`src/rtl/mux_stim_seq.sv`:
```
// rtl/mux_stim_seq.sv - table-driven stimulus sequencer for N-input mux DUTs
//
// Plays a programmable step table into a mux DUT. Each step drives a select
// value, optionally updates one channel's data word, then holds for dwell+1
// cycles. Runs single-shot (done pulse at the end) or looped.
//
// Ports:
//   clk, rst_n      clock (rising edge), asynchronous active-low reset
//   cfg_we..cfg_dwell  step-table write port, accepted only while idle
//   cfg_last        index of the final step, captured on an accepted start
//   start, stop     run request (level) and abort request
//   loop_en         wrap to step 0 after the final step
//   busy, done      running flag, one-cycle normal-completion pulse
//   step_strobe     one-cycle pulse on the first cycle of each applied step
//   step_idx        index of the step currently applied
//   out_sel         select drive to the DUT
//   out_data        channel k at bits [k*DATA_W +: DATA_W]

module mux_stim_seq #(
  parameter int NUM_CH  = 4,
  parameter int DATA_W  = 16,
  parameter int DEPTH   = 16,
  parameter int DWELL_W = 8,
  localparam int SEL_W  = $clog2(NUM_CH),
  localparam int AW     = $clog2(DEPTH)
) (
  input  logic                     clk,
  input  logic                     rst_n,
  input  logic                     cfg_we,
  input  logic [AW-1:0]            cfg_addr,
  input  logic [SEL_W-1:0]         cfg_sel,
  input  logic [SEL_W-1:0]         cfg_ch,
  input  logic                     cfg_upd,
  input  logic [DATA_W-1:0]        cfg_data,
  input  logic [DWELL_W-1:0]       cfg_dwell,
  input  logic [AW-1:0]            cfg_last,
  input  logic                     start,
  input  logic                     stop,
  input  logic                     loop_en,
  output logic                     busy,
  output logic                     done,
  output logic                     step_strobe,
  output logic [AW-1:0]            step_idx,
  output logic [SEL_W-1:0]         out_sel,
  output logic [NUM_CH*DATA_W-1:0] out_data
);

  typedef enum logic {IDLE = 1'b0, RUN = 1'b1} state_t;

  state_t state_q, state_d;

  // Step table
  logic [SEL_W-1:0]   tbl_sel   [DEPTH];
  logic [SEL_W-1:0]   tbl_ch    [DEPTH];
  logic               tbl_upd   [DEPTH];
  logic [DATA_W-1:0]  tbl_data  [DEPTH];
  logic [DWELL_W-1:0] tbl_dwell [DEPTH];

  // Run-time registers
  logic [AW-1:0]             last_q;
  logic [AW-1:0]             step_idx_q;
  logic [DWELL_W-1:0]        cnt_q;
  logic [SEL_W-1:0]          out_sel_q;
  logic [NUM_CH*DATA_W-1:0]  out_data_q;
  logic                      done_q;
  logic                      strobe_q;

  // Next-state decode results
  logic          start_ok;
  logic          apply_en;
  logic [AW-1:0] apply_idx;
  logic          finish;

  // Entry read for the step being applied
  logic               wr_en;
  logic               byp;
  logic [SEL_W-1:0]   rd_sel;
  logic [SEL_W-1:0]   rd_ch;
  logic               rd_upd;
  logic [DATA_W-1:0]  rd_data;
  logic [DWELL_W-1:0] rd_dwell;

  assign wr_en    = cfg_we && (state_q == IDLE);
  assign start_ok = (state_q == IDLE) && start && !stop;

  // A write landing on the same edge as start must reach step 0, so the
  // write port is forwarded around the table when it targets the read entry.
  assign byp      = wr_en && (cfg_addr == apply_idx);
  assign rd_sel   = byp ? cfg_sel   : tbl_sel[apply_idx];
  assign rd_ch    = byp ? cfg_ch    : tbl_ch[apply_idx];
  assign rd_upd   = byp ? cfg_upd   : tbl_upd[apply_idx];
  assign rd_data  = byp ? cfg_data  : tbl_data[apply_idx];
  assign rd_dwell = byp ? cfg_dwell : tbl_dwell[apply_idx];

  always_ff @(posedge clk or negedge rst_n) begin
    if (!rst_n) begin
      for (int i = 0; i < DEPTH; i++) begin
        tbl_sel[i]   <= '0;
        tbl_ch[i]    <= '0;
        tbl_upd[i]   <= 1'b0;
        tbl_data[i]  <= '0;
        tbl_dwell[i] <= '0;
      end
    end else if (wr_en) begin
      tbl_sel[cfg_addr]   <= cfg_sel;
      tbl_ch[cfg_addr]    <= cfg_ch;
      tbl_upd[cfg_addr]   <= cfg_upd;
      tbl_data[cfg_addr]  <= cfg_data;
      tbl_dwell[cfg_addr] <= cfg_dwell;
    end
  end

  // State register
  always_ff @(posedge clk or negedge rst_n) begin
    if (!rst_n) state_q <= IDLE;
    else        state_q <= state_d;
  end

  // Next-state decode; stop outranks advance and loop
  always_comb begin
    state_d   = state_q;
    apply_en  = 1'b0;
    apply_idx = '0;
    finish    = 1'b0;
    case (state_q)
      IDLE: begin
        if (start_ok) begin
          state_d  = RUN;
          apply_en = 1'b1;
        end
      end
      RUN: begin
        if (stop) begin
          state_d = IDLE;
        end else if (cnt_q == '0) begin
          if (step_idx_q != last_q) begin
            apply_en  = 1'b1;
            apply_idx = step_idx_q + AW'(1);
          end else if (loop_en) begin
            apply_en  = 1'b1;
          end else begin
            state_d = IDLE;
            finish  = 1'b1;
          end
        end
      end
      default: state_d = IDLE;
    endcase
  end

  // Registered step application and dwell count
  always_ff @(posedge clk or negedge rst_n) begin
    if (!rst_n) begin
      last_q     <= '0;
      step_idx_q <= '0;
      cnt_q      <= '0;
      out_sel_q  <= '0;
      out_data_q <= '0;
      done_q     <= 1'b0;
      strobe_q   <= 1'b0;
    end else begin
      done_q   <= finish;
      strobe_q <= apply_en;
      if (start_ok) last_q <= cfg_last;
      if (apply_en) begin
        step_idx_q <= apply_idx;
        out_sel_q  <= rd_sel;
        cnt_q      <= rd_dwell;
        if (rd_upd) begin
          // Channel codes beyond NUM_CH-1 match nothing and update nothing
          for (int k = 0; k < NUM_CH; k++) begin
            if (rd_ch == k[SEL_W-1:0]) out_data_q[k*DATA_W +: DATA_W] <= rd_data;
          end
        end
      end else if (state_q == RUN && cnt_q != '0) begin
        cnt_q <= cnt_q - DWELL_W'(1);
      end
    end
  end

  // Outputs
  always_comb begin
    busy        = (state_q == RUN);
    done        = done_q;
    step_strobe = strobe_q;
    step_idx    = step_idx_q;
    out_sel     = out_sel_q;
    out_data    = out_data_q;
  end

endmodule

```
`config.mk`:
```
export PLATFORM = ihp-sg13g2
export DESIGN_NAME = mux_stim_seq
export DESIGN_NICKNAME = d
export VERILOG_FILES = /design/src/rtl/mux_stim_seq.sv
export SDC_FILE = /design/constraint.sdc
export NUM_CORES = 1
export LEC_CHECK = 0
export BUFFER_PORTS_ARGS = -buffer_cell sg13g2_buf_2
export CORE_MARGIN = 24
export CORE_UTILIZATION = 25
export CTS_CLUSTER_DIAMETER = 30
export DETAILED_ROUTE_END_ITERATION = 12
export HOLD_SLACK_MARGIN = 0.1
export PLACE_DENSITY = 0.48
export SETUP_SLACK_MARGIN = 0.4
export SYNTH_ARGS = -nofsm -noshare
export SYNTH_HDL_FRONTEND = slang
export SYNTH_SLANG_ARGS = --single-unit
```
`constraint.sdc`:
```
create_clock -name clk -period 2.27 [get_ports clk]
set_clock_uncertainty 0.05 [all_clocks]
set_input_delay 0.1135 -clock clk [delete_from_list [all_inputs] [get_ports clk]]
set_output_delay 0.1135 -clock clk [all_outputs]
set_load 0.05 [all_outputs]
```
==> run summary, run 1 <==
• finished with violations — run status
• max-fanout violations — violated checks
• 61800 sq um — Layout Cell Area excl Fill
• 2.42 ns — Arr. time, crit path
• reg2reg — worst setup path category
• 1 — number of max-fanout violations in the final report
• 15 — length in cells of the worst reg-to-reg path
• 4 — CTS Buffer Depth
• 0 — final hold violation count
• 0.0115 V — Peak VDD IR
• 2.19 ns — crit path time final
• 0.370 ns — transition time at the pin with the least slew margin
• 0 — Tapcells
• 0.336 — final core utilization
• 17 — pin count of the biggest net entering global routing
• 16100 — routed vias
• 33.1% — layout overhead on the synthesized area
• 116 — IO Pins
• 6.64 — detailed-route vias per instance
• 0.852 — worst slew slack as a fraction of its limit
• 229000 sq um — full die area
• 2016 — placed insts
• 46500 sq um — Post-Syn Area
• 0.0590 — total global-route track usage
• 0.579 — post-synthesis sequential area ratio
• 0 — number of maximum-capacitance constraint violations
• 0 — DRC viols
• 0.40 ns — clock latency reported for the late side of the worst-skew pair
• 76100 um — post-DP HPWL
• 0 — setup-violating endpoint count in the final report
• 0 — overflow left after global routing
• 457 MHz — highest achievable clock rate
• 1743 — synthesized instance count
• 37 — number of distinct library cells after synthesis
• 8260 nW — Static Leak
• buf_16 — Clock Root Buffer
• 0 — ANT nets after route
• xnor2_1 -> buf_1 -> nand4_1 -> buf_4 -> nand3_1 -> buf_2 -> buf_1 -> a22oi_1 -> a221oi_1 -> nor3_2 -> a21o_1 -> a221oi_1 -> buf_8 -> buf_2 -> mux2_1 — critical-path cell list
• 0.0809 ns — smallest setup slack after layout
• 479 um — die boundary height
• 0.159 ns — smallest hold slack
• 0 — final count of pins violating max slew
• flip-flop — endpoint kind of the worst setup timing path
• done — TritonCTS clock tree
• 0.02 ns — Reg clk slew, reported paths
• 1786 — syn_nets
• 115 — buffers added on ports
• -0.0917 ns — pre-CTS worst setup slack
• 0 ns — Sum Neg Setup Slack
• 549 — Clock Sinks
• 26.7 sq um — Syn Area/Cell
• 650 — count of routing violations after the opening detailed-route iteration
• 0.19 ns — largest stage delay on the critical path
• 0.252 — initial core utilization
• flip-flop — Setup crit start kind
• 193 — CTS buffer count
• 0.08 ns — Worst R2R Setup Slack
• 5 — level count of the clock H-tree
• 7 — CP max FO
• 153000 um — wire length of the first global-routing pass
• 0.480 — final weighted congestion in routability-driven placement
• 549 — count of state elements after synthesis
• 479 um — overall die width
• a221oi_1 — Slowest-stage cell, CP
• 113 — standard-cell row count
• 184000 sq um — area of the core region
• true — RSZ-0062 raised after global routing
• 6 — worst hold path stage count
• 1 — Synth warnings
• 5 — detailed-routing iteration count for the pre-antenna-repair pass
• 2421 — count of non-filler cells in the finished layout
• 105000 um — total wire length after detailed routing
• in2reg — HP Class
• 2349 — count of nets after finishing
• 18200 — via count of the first global-routing pass
• 43.4 um — routed wirelength normalized by instance count
• 0.964 — period utilization
• 0 — Antenna Diode Count
• 49000 sq um — standard cell area after detailed placement
• 2.50 ns — CP required
• 0.254 — fraction of final layout cells with drive strength greater than 1
• 660 nW/um^2 — total power divided by cell area
• 40.8 mW — total chip power
• 4 — antenna violations before repair
==> cells in the mapped netlist, drive strengths merged <==
cell type	instances	area, sq um
nor4	7	98.0
dfrbpq	549	26900
xor2	4	58.1
and4	3	43.5
a221oi	13	189
nand4	9	98.0
nand2b	34	319
or4	2	29.0
nor3	14	142
nor2	27	200
and2	23	209
or3	3	38.1
nor2b	11	99.8
nand2	24	181
inv	20	111
a21o	13	165
nand3	5	45.4
or2	5	45.4
a22oi	12	130
xnor2	6	87.1
mux4	114	4340
a21oi	49	445
o21ai	36	327
nand3b	2	25.4
and3	4	50.8
buf	201	2040
mux2	553	10000
==> kinds of logic after synthesis <==
| group | count (synthesis) | share of synthesized area |
|---|---|---|
| AND/OR/NAND/NOR | 173 | 0.0350 |
| flip-flops | 549 | 0.579 |
| buffers and inverters | 221 | 0.0464 |
| AO/OA/AOI/OAI | 123 | 0.0270 |
| XOR/XNOR | 10 | 0.00312 |
| multiplexers | 667 | 0.310 |
==> flip-flops by register name, summed over array words and instances, names as in the netlist, 2 cells and up <==
name       flops
cnt_q          8
last_q         4
out_data      64
out_sel        2
step_idx       4
tbl_ch        32
tbl_data     256
tbl_dwell    128
tbl_sel       32
tbl_upd       16
==> final timing paths <==
path	end	start
min in group asynchronous	out_data[6]	rst_n
max in group asynchronous	tbl_data[18]	rst_n
max reg2reg	out_data[13]	last_q[3]
min reg2reg	tbl_upd[14]	tbl_upd[14]
min	tbl_upd[15]	cfg_we
max	out_data[13]	last_q[3]
==> area by class of cell <==
class                   instances  area (sq um)
multi-input cells             973         17600
repair buffers                569          6600
clock buffers                 235         10100
fillers                     11200        122000
inverters                      20           111
flip-flops and latches        549         26900
clock inverters                75           504
==> power by group <==
| part | internal (mW) | switching, mW |
|---|---|---|
| Combinational | 2.23 | 1.98 |
| Sequential | 16.5 | 0.893 |
| Clock | 14.4 | 4.78 |
==> layout by cell type, fill, tap and decap left out, types with 19 or more instances in the layout <==
master,count
buf_8,65
a21oi_2,19
nand2_1,19
buf_1,237
inv_2,33
and2_1,23
inv_1,55
a21oi_1,30
buf_2,197
dlygate4sd3_1,43
mux2_1,553
nand2b_1,32
o21ai_1,36
buf_4,29
nor2_1,21
mux4_1,114
buf_16,233
dfrbpq_1,542
==> layer usage <==
metal | up-vias | wire (um) | GRT usage
Metal1 | 8183 | - | -
Metal2 | 7771 | 54900 | 0.138
Metal3 | 133 | 49100 | 0.101
Metal4 | 0 | 913 | 0.000253
Metal5 | - | 0 | 0
==> repair_timing <==
item | in CTS | in global routing
setup buffers | 35 | 17
endpoints found under the hold margin | 402 | 3
hold buffers | 41 | 2
setup endpoints to repair | 118 | 198
gates resized for setup | 87 | 54
pin swaps | 26 | 26
==> critical path, delay by kind of cell (launching register included) <==
family                    cells  cell delay, ns
muxes                         1            0.15
and+or+nand+nor               3            0.23
buffers and inverters         6            0.72
AOI/OAI and AO/OA             4            0.55
DFF                           1            0.18
xor gates and xnor gates      1            0.17
Note: power is estimated with default switching activity, not from simulation.
==> run 2: changes to the inputs <==
--- a/config.mk
+++ b/config.mk
@@ -12,6 +12,7 @@
 export DETAILED_ROUTE_END_ITERATION = 12
 export HOLD_SLACK_MARGIN = 0.1
 export PLACE_DENSITY = 0.48
+export RECOVER_POWER = 100
 export SETUP_SLACK_MARGIN = 0.4
 export SYNTH_ARGS = -nofsm -noshare
 export SYNTH_HDL_FRONTEND = slang
==> run 2 against run 1 <==
  * The run still ends with max-fanout violations unresolved
  * Combinational power fell by 3%
  * Clock power about the same
  * Wire length is essentially flat
  * Cell area shrank 0.88%
  * Critical path type unchanged
  * Largest cell class unchanged
==> run summary, run 2 (synthesis results as in run 1) <==
• 49000 sq um — standard cell area after detailed placement
• 2.50 ns — CP required
• 0.170 ns — smallest hold slack
• 15 — logic depth of the worst setup path including buffers
• last_q[3] — source of the critical timing path
• 1 — number of max-fanout violations in the final report
• 0.0590 — total global-route track usage
• true — RSZ-0062 raised after global routing
• 452 MHz — highest achievable clock rate
• finished with violations — run status
• 8280 nW — Static Leak
• 256 — number of flip-flops in the largest register
• buf_4 — Slowest-stage cell, CP
• 0 — Antenna Diode Count
• buf_1 — Most Frequent Cell on Critical Path
• 0.480 — final weighted congestion in routability-driven placement
• 229000 sq um — full die area
• out_data[44] — Worst setup endpoint
• 193 — CTS buffer count
• 0.194 — fraction of final layout cells with drive strength greater than 1
• 479 um — overall die width
• 43.3 um — routed wirelength normalized by instance count
• 61300 sq um — Layout Cell Area excl Fill
• 184000 sq um — area of the core region
• 0 — final hold violation count
• 15 — length in cells of the worst reg-to-reg path
• 5 — level count of the clock H-tree
• 479 um — die boundary height
• 4 — CTS Buffer Depth
• out_data[44] — Critical R2R Capture
• 0 — overflow left after global routing
• max-fanout violations — violated checks
• 0.06 ns — Worst R2R Setup Slack
• 549 — Clock Sinks
• -0.0917 ns — pre-CTS worst setup slack
• flip-flop — Setup crit start kind
• 2.21 ns — crit path time final
• buf_16 — Clock Root Buffer
• 0 — final count of pins violating max slew
• 17 — pin count of the biggest net entering global routing
• last_q[3] — beginning of the worst register-to-register path
• 0.40 ns — clock latency reported for the late side of the worst-skew pair
• tbl_data — register ranked first by flip-flop count
• 0.02 ns — Reg clk slew, reported paths
• 0.570 ns — transition time at the pin with the least slew margin
• 837 um — Metal4 wire length
• 2349 — count of nets after finishing
• 76100 um — post-DP HPWL
• 0.252 — initial core utilization
• 0 — Tapcells
• 8 — CP max FO
• 4 — antenna violations before repair
• 0.00816 V — Peak VDD IR
• 0.975 — period utilization
• 0 — ANT nets after route
• 0 ns — Sum Neg Setup Slack
• 105000 um — total wire length after detailed routing
• 0.21 ns — largest stage delay on the critical path
• 55100 um — wire length the detailed router placed on Metal2
• 115 — buffers added on ports
• 7 — crit path buf inv count
• 153000 um — wire length of the first global-routing pass
• xnor2_1 -> buf_1 -> nand4_1 -> buf_4 -> nand3_1 -> buf_2 -> buf_1 -> buf_1 -> a21oi_2 -> a21o_1 -> a21o_1 -> a221oi_1 -> buf_4 -> buf_16 -> mux2_1 — critical-path cell list
• 48900 um — Metal3 WL
• 694 — count of routing violations after the opening detailed-route iteration
• 553 x mux2_1, 542 x dfrbpq_1, 377 x buf_1, 229 x buf_16, 114 x mux4_1 — commonest cells after routing, fill and taps aside
• 113 — standard-cell row count
• 0 — setup-violating endpoint count in the final report
• in2reg — HP Class
• mux2_1 — commonest non-fill, non-tap cell in the layout
• 0 — number of maximum-capacitance constraint violations
• 16100 — routed vias
• 0 — DRC viols
• 40.7 mW — total chip power
• 18200 — via count of the first global-routing pass
• flip-flop — endpoint kind of the worst setup timing path
• 0.773 — worst slew slack as a fraction of its limit
• 0.0557 ns — smallest setup slack after layout
• 32.0% — layout overhead on the synthesized area
• reg2reg — worst setup path category
• buffers and inverters — cell family with the largest share of critical-path delay
• 4 — detailed-routing iteration count for the pre-antenna-repair pass
• 2.44 ns — Arr. time, crit path
• 663 nW/um^2 — total power divided by cell area
• 6.66 — detailed-route vias per instance
• done — TritonCTS clock tree
• 116 — IO Pins
==> run 2: changes by cell type in the layout (fill, tap and decap cells not counted), moves of 2 or more <==
cell    before  now
nor4_1       3    5
buf_2      197   79
nor4_2       4    2
buf_1      237  377
buf_16     233  229
nor2_2       6    2
nor2_1      21   25
buf_4       29   12
==> run 2: area by class of cell <==
type | instances | area [sq um]
repair buffers | 569 | 6090
clock buffers | 235 | 10100
flip-flops and latches | 549 | 26900
fillers | 11300 | 123000
inverters | 20 | 111
clock inverters | 75 | 504
multi-input cells | 973 | 17500
==> run 2: worst min-delay path by stage <==
| stage | from | slack (ns) | cells after the start | to |
|---|---|---|---|---|
| after floorplan | rst_n | 0.16 | 0 | busy |
| after global placement | tbl_data[255] | 0.25 | 2 | tbl_data[255] |
| after CTS | cfg_addr[0] | 0.10 | 4 | tbl_dwell[89] |
| after detailed placement | tbl_upd[14] | 0.25 | 2 | tbl_upd[14] |
| after global routing | start | 0.12 | 6 | cnt_q[2] |
| final | cfg_we | 0.17 | 6 | tbl_upd[15] |
==> run 2: where the power goes <==
part           switching [mW]  internal [mW]  total [mW]
clock                    4.78           14.4        19.1
combinational            1.98           2.12        4.09
sequential              0.884           16.5        17.4
total                    7.64           33.0        40.7
==> run 2: timing repair <==
action	in CTS	in global routing
setup buffers	35	17
gates resized for setup	87	54
pin swaps	26	26
hold buffers	41	2
endpoints found under the setup margin	118	198
hold endpoints to repair	402	3
==> run 2: worst register-to-register path, stage delays in order (launching register included) <==
cell      delay, ns
dfrbpq_2       0.18
xnor2_1        0.17
buf_1          0.13
nand4_1        0.10
buf_4          0.11
nand3_1        0.05
buf_2          0.12
buf_1          0.09
buf_1          0.10
a21oi_2        0.05
a21o_1         0.13
a21o_1         0.14
a221oi_1       0.18
buf_4          0.21
buf_16         0.12
mux2_1         0.15
==> run 2: metal layers <==
metal / up-vias / part of all wire / global-route usage
Metal1: 8189 / - / -
Metal2: 7800 / 0.53 / 0.138
Metal3: 140 / 0.47 / 0.101
Metal4: 0 / 0.0080 / 0.000253
Metal5: - / 0 / 0
==> run 2: metrics by stage <==
stage,util,cells
3_5_place_dp,0.266,2016
6_report,0.333,2421
5_1_grt,0.333,2421
4_1_cts,0.333,2402
2_1_floorplan,-,1743
3_3_place_gp,0.266,2016
==> run 3: changes to the inputs <==
--- a/config.mk
+++ b/config.mk
@@ -5,13 +5,13 @@
 export SDC_FILE = /design/constraint.sdc
 export NUM_CORES = 1
 export LEC_CHECK = 0
-export BUFFER_PORTS_ARGS = -buffer_cell sg13g2_buf_2
 export CORE_MARGIN = 24
 export CORE_UTILIZATION = 25
 export CTS_CLUSTER_DIAMETER = 30
 export DETAILED_ROUTE_END_ITERATION = 12
+export DONT_BUFFER_PORTS = 1
 export HOLD_SLACK_MARGIN = 0.1
-export PLACE_DENSITY = 0.48
+export PLACE_DENSITY = 0.47
 export RECOVER_POWER = 100
 export SETUP_SLACK_MARGIN = 0.4
 export SYNTH_ARGS = -nofsm -noshare
==> run 3 against run 2 <==
  * The run still ends with max-fanout violations unresolved
  * Clock power up 2%
  * Utilization down 0.19 points
  * Sequential power up 5%
  * Cell count down 2.7%
  * Combinational power down 26%
  * Via count down 1.1%
  * Register-to-register slack worse by 0.03 ns
  * First-iteration DRC count up 1.7%
  * Die area unchanged
  * Critical endpoint is now out_data[2]
==> run summary, run 3 (synthesis results as in run 1) <==
• tbl_data — register ranked first by flip-flop count
• 201 — CTS buffer count
• 14 — length in cells of the worst reg-to-reg path
• 706 — count of routing violations after the opening detailed-route iteration
• a221oi_1 — Slowest-stage cell, CP
• done — TritonCTS clock tree
• in2reg — HP Class
• 0.512 ns — transition time at the pin with the least slew margin
• 479 um — overall die width
• 1 — number of max-fanout violations in the final report
• 74700 um — post-DP HPWL
• 5 — crit path buf inv count
• 0 — overflow left after global routing
• 3 — antenna violations before repair
• buf_16 — Clock Root Buffer
• 184000 sq um — area of the core region
• 669 nW/um^2 — total power divided by cell area
• 31.2% — layout overhead on the synthesized area
• 0.252 — initial core utilization
• 2.47 ns — Arr. time, crit path
• flip-flop — Setup crit start kind
• 1890 — placed insts
• 0.41 ns — clock latency reported for the late side of the worst-skew pair
• 446 MHz — highest achievable clock rate
• 2355 — count of non-filler cells in the finished layout
• step_idx[0] — beginning of the worst register-to-register path
• 0.02 ns — Reg clk slew, reported paths
• 6.77 — detailed-route vias per instance
• 18 — pin count of the biggest net entering global routing
• 479 um — die boundary height
• 6 — CP max FO
• true — RSZ-0062 raised after global routing
• reg2reg — worst setup path category
• 2.24 ns — crit path time final
• flip-flop — endpoint kind of the worst setup timing path
• step_idx[0] — source of the critical timing path
• 8300 nW — Static Leak
• 0.03 ns — Worst R2R Setup Slack
• out_data[2] — Worst setup endpoint
• compound AO/OA/AOI/OAI gates — cell family with the largest share of critical-path delay
• 0.796 — worst slew slack as a fraction of its limit
• 45.7 um — routed wirelength normalized by instance count
• 0.0101 V — Peak VDD IR
• 0 — DRC viols
• max-fanout violations — violated checks
• 0 — Tapcells
• 256 — number of flip-flops in the largest register
• 17600 — via count of the first global-routing pass
• 229000 sq um — full die area
• 0 — final count of pins violating max slew
• out_data[2] — Critical R2R Capture
• 0 — final hold violation count
• mux2_1 — commonest non-fill, non-tap cell in the layout
• 60900 sq um — Layout Cell Area excl Fill
• 0.988 — period utilization
• 0.210 ns — smallest hold slack
• 113 — standard-cell row count
• 2280 — count of nets after finishing
• 549 — Clock Sinks
• 14 — logic depth of the worst setup path including buffers
• 0.179 — fraction of final layout cells with drive strength greater than 1
• 153000 um — wire length of the first global-routing pass
• 15900 — routed vias
• 0 ns — Sum Neg Setup Slack
• 553 x mux2_1, 543 x dfrbpq_1, 339 x buf_1, 240 x buf_16, 114 x mux4_1 — commonest cells after routing, fill and taps aside
• finished with violations — run status
• 4 — CTS Buffer Depth
• 0.0595 — total global-route track usage
• 0 — buffers added on ports
• 2.50 ns — CP required
• 0 — setup-violating endpoint count in the final report
• 48100 sq um — standard cell area after detailed placement
• 5 — detailed-routing iteration count for the pre-antenna-repair pass
• 0.27 ns — largest stage delay on the critical path
• 0 — number of maximum-capacitance constraint violations
• 108000 um — total wire length after detailed routing
• 116 — IO Pins
• 0 — ANT nets after route
• 0.476 — final weighted congestion in routability-driven placement
• xnor2_1 -> buf_1 -> nand4_1 -> and4_2 -> buf_8 -> buf_16 -> mux2_1 -> o21ai_1 -> a21o_1 -> a21o_1 -> a221oi_1 -> buf_8 -> buf_16 -> mux2_1 — critical-path cell list
• 5 — level count of the clock H-tree
-- run 3: report_power, final --
part | switching [mW] | internal [mW]
combinational | 1.07 | 1.95
sequential | 1.74 | 16.5
clock | 4.86 | 14.6
-- run 3: how the worst min path moves through the flow --
stage | start | to | slack (ns) | depth (start not counted)
floorplan | rst_n | busy | 0.16 | 0
global placement | cfg_upd | tbl_upd[11] | 0.19 | 2
detailed placement | rst_n | out_sel[1] | 0.20 | 0
CTS | cfg_upd | out_data[27] | 0.12 | 5
global route | cfg_data[12] | tbl_data[12] | 0.10 | 2
finish | cfg_upd | out_data[59] | 0.21 | 5
-- run 3: worst register-to-register path: cells and delay by family (launching register included) --
kind	cells	stage delay (ns)
AOI/OAI and AO/OA	4	0.62
buffers and inverters	5	0.55
muxes	2	0.31
and+or+nand+nor	2	0.23
DFF	1	0.19
xor gates and xnor gates	1	0.17
-- run 3: stage by stage --
stage / utilization / total power [mW] / setup WS (ns)
final: 0.331 / 40.8 / 0.0271
after global routing: 0.331 / 41.9 / -0.153
after CTS: 0.330 / 40.9 / -0.00840
after detailed placement: 0.261 / 21.2 / -0.136
after global placement: 0.261 / 21.1 / -0.0774
after floorplan: - / 20.2 / 0.168
-- run 3: metal layers --
metal | global-route usage | wire [um] | up-vias
Metal3 | 0.0998 | 49400 | 151
Metal2 | 0.142 | 57300 | 7725
Metal5 | 0 | 64 | -
Metal1 | - | - | 8063
Metal4 | 0.000145 | 948 | 8
-- run 3: timing repair --
item | 4_1_cts | 5_1_grt
resized for setup | 74 | 22
pin swaps | 23 | 8
hold buffers | 48 | 1
gates cloned | 0 | 0
endpoints found under the setup margin | 170 | 189
setup buffers | 24 | 3
hold endpoints to repair | 549 | 1
-- run 3: area by class of cell --
cell class                 instances  area, sq um
fill                           11300       123000
sequential                       549        26900
multi-input combinational        973        17500
clock buffer                     236        10300
timing repair buffer             492         5600
clock inverter                    84          593
inverter                          20          112
antenna                            1         5.44
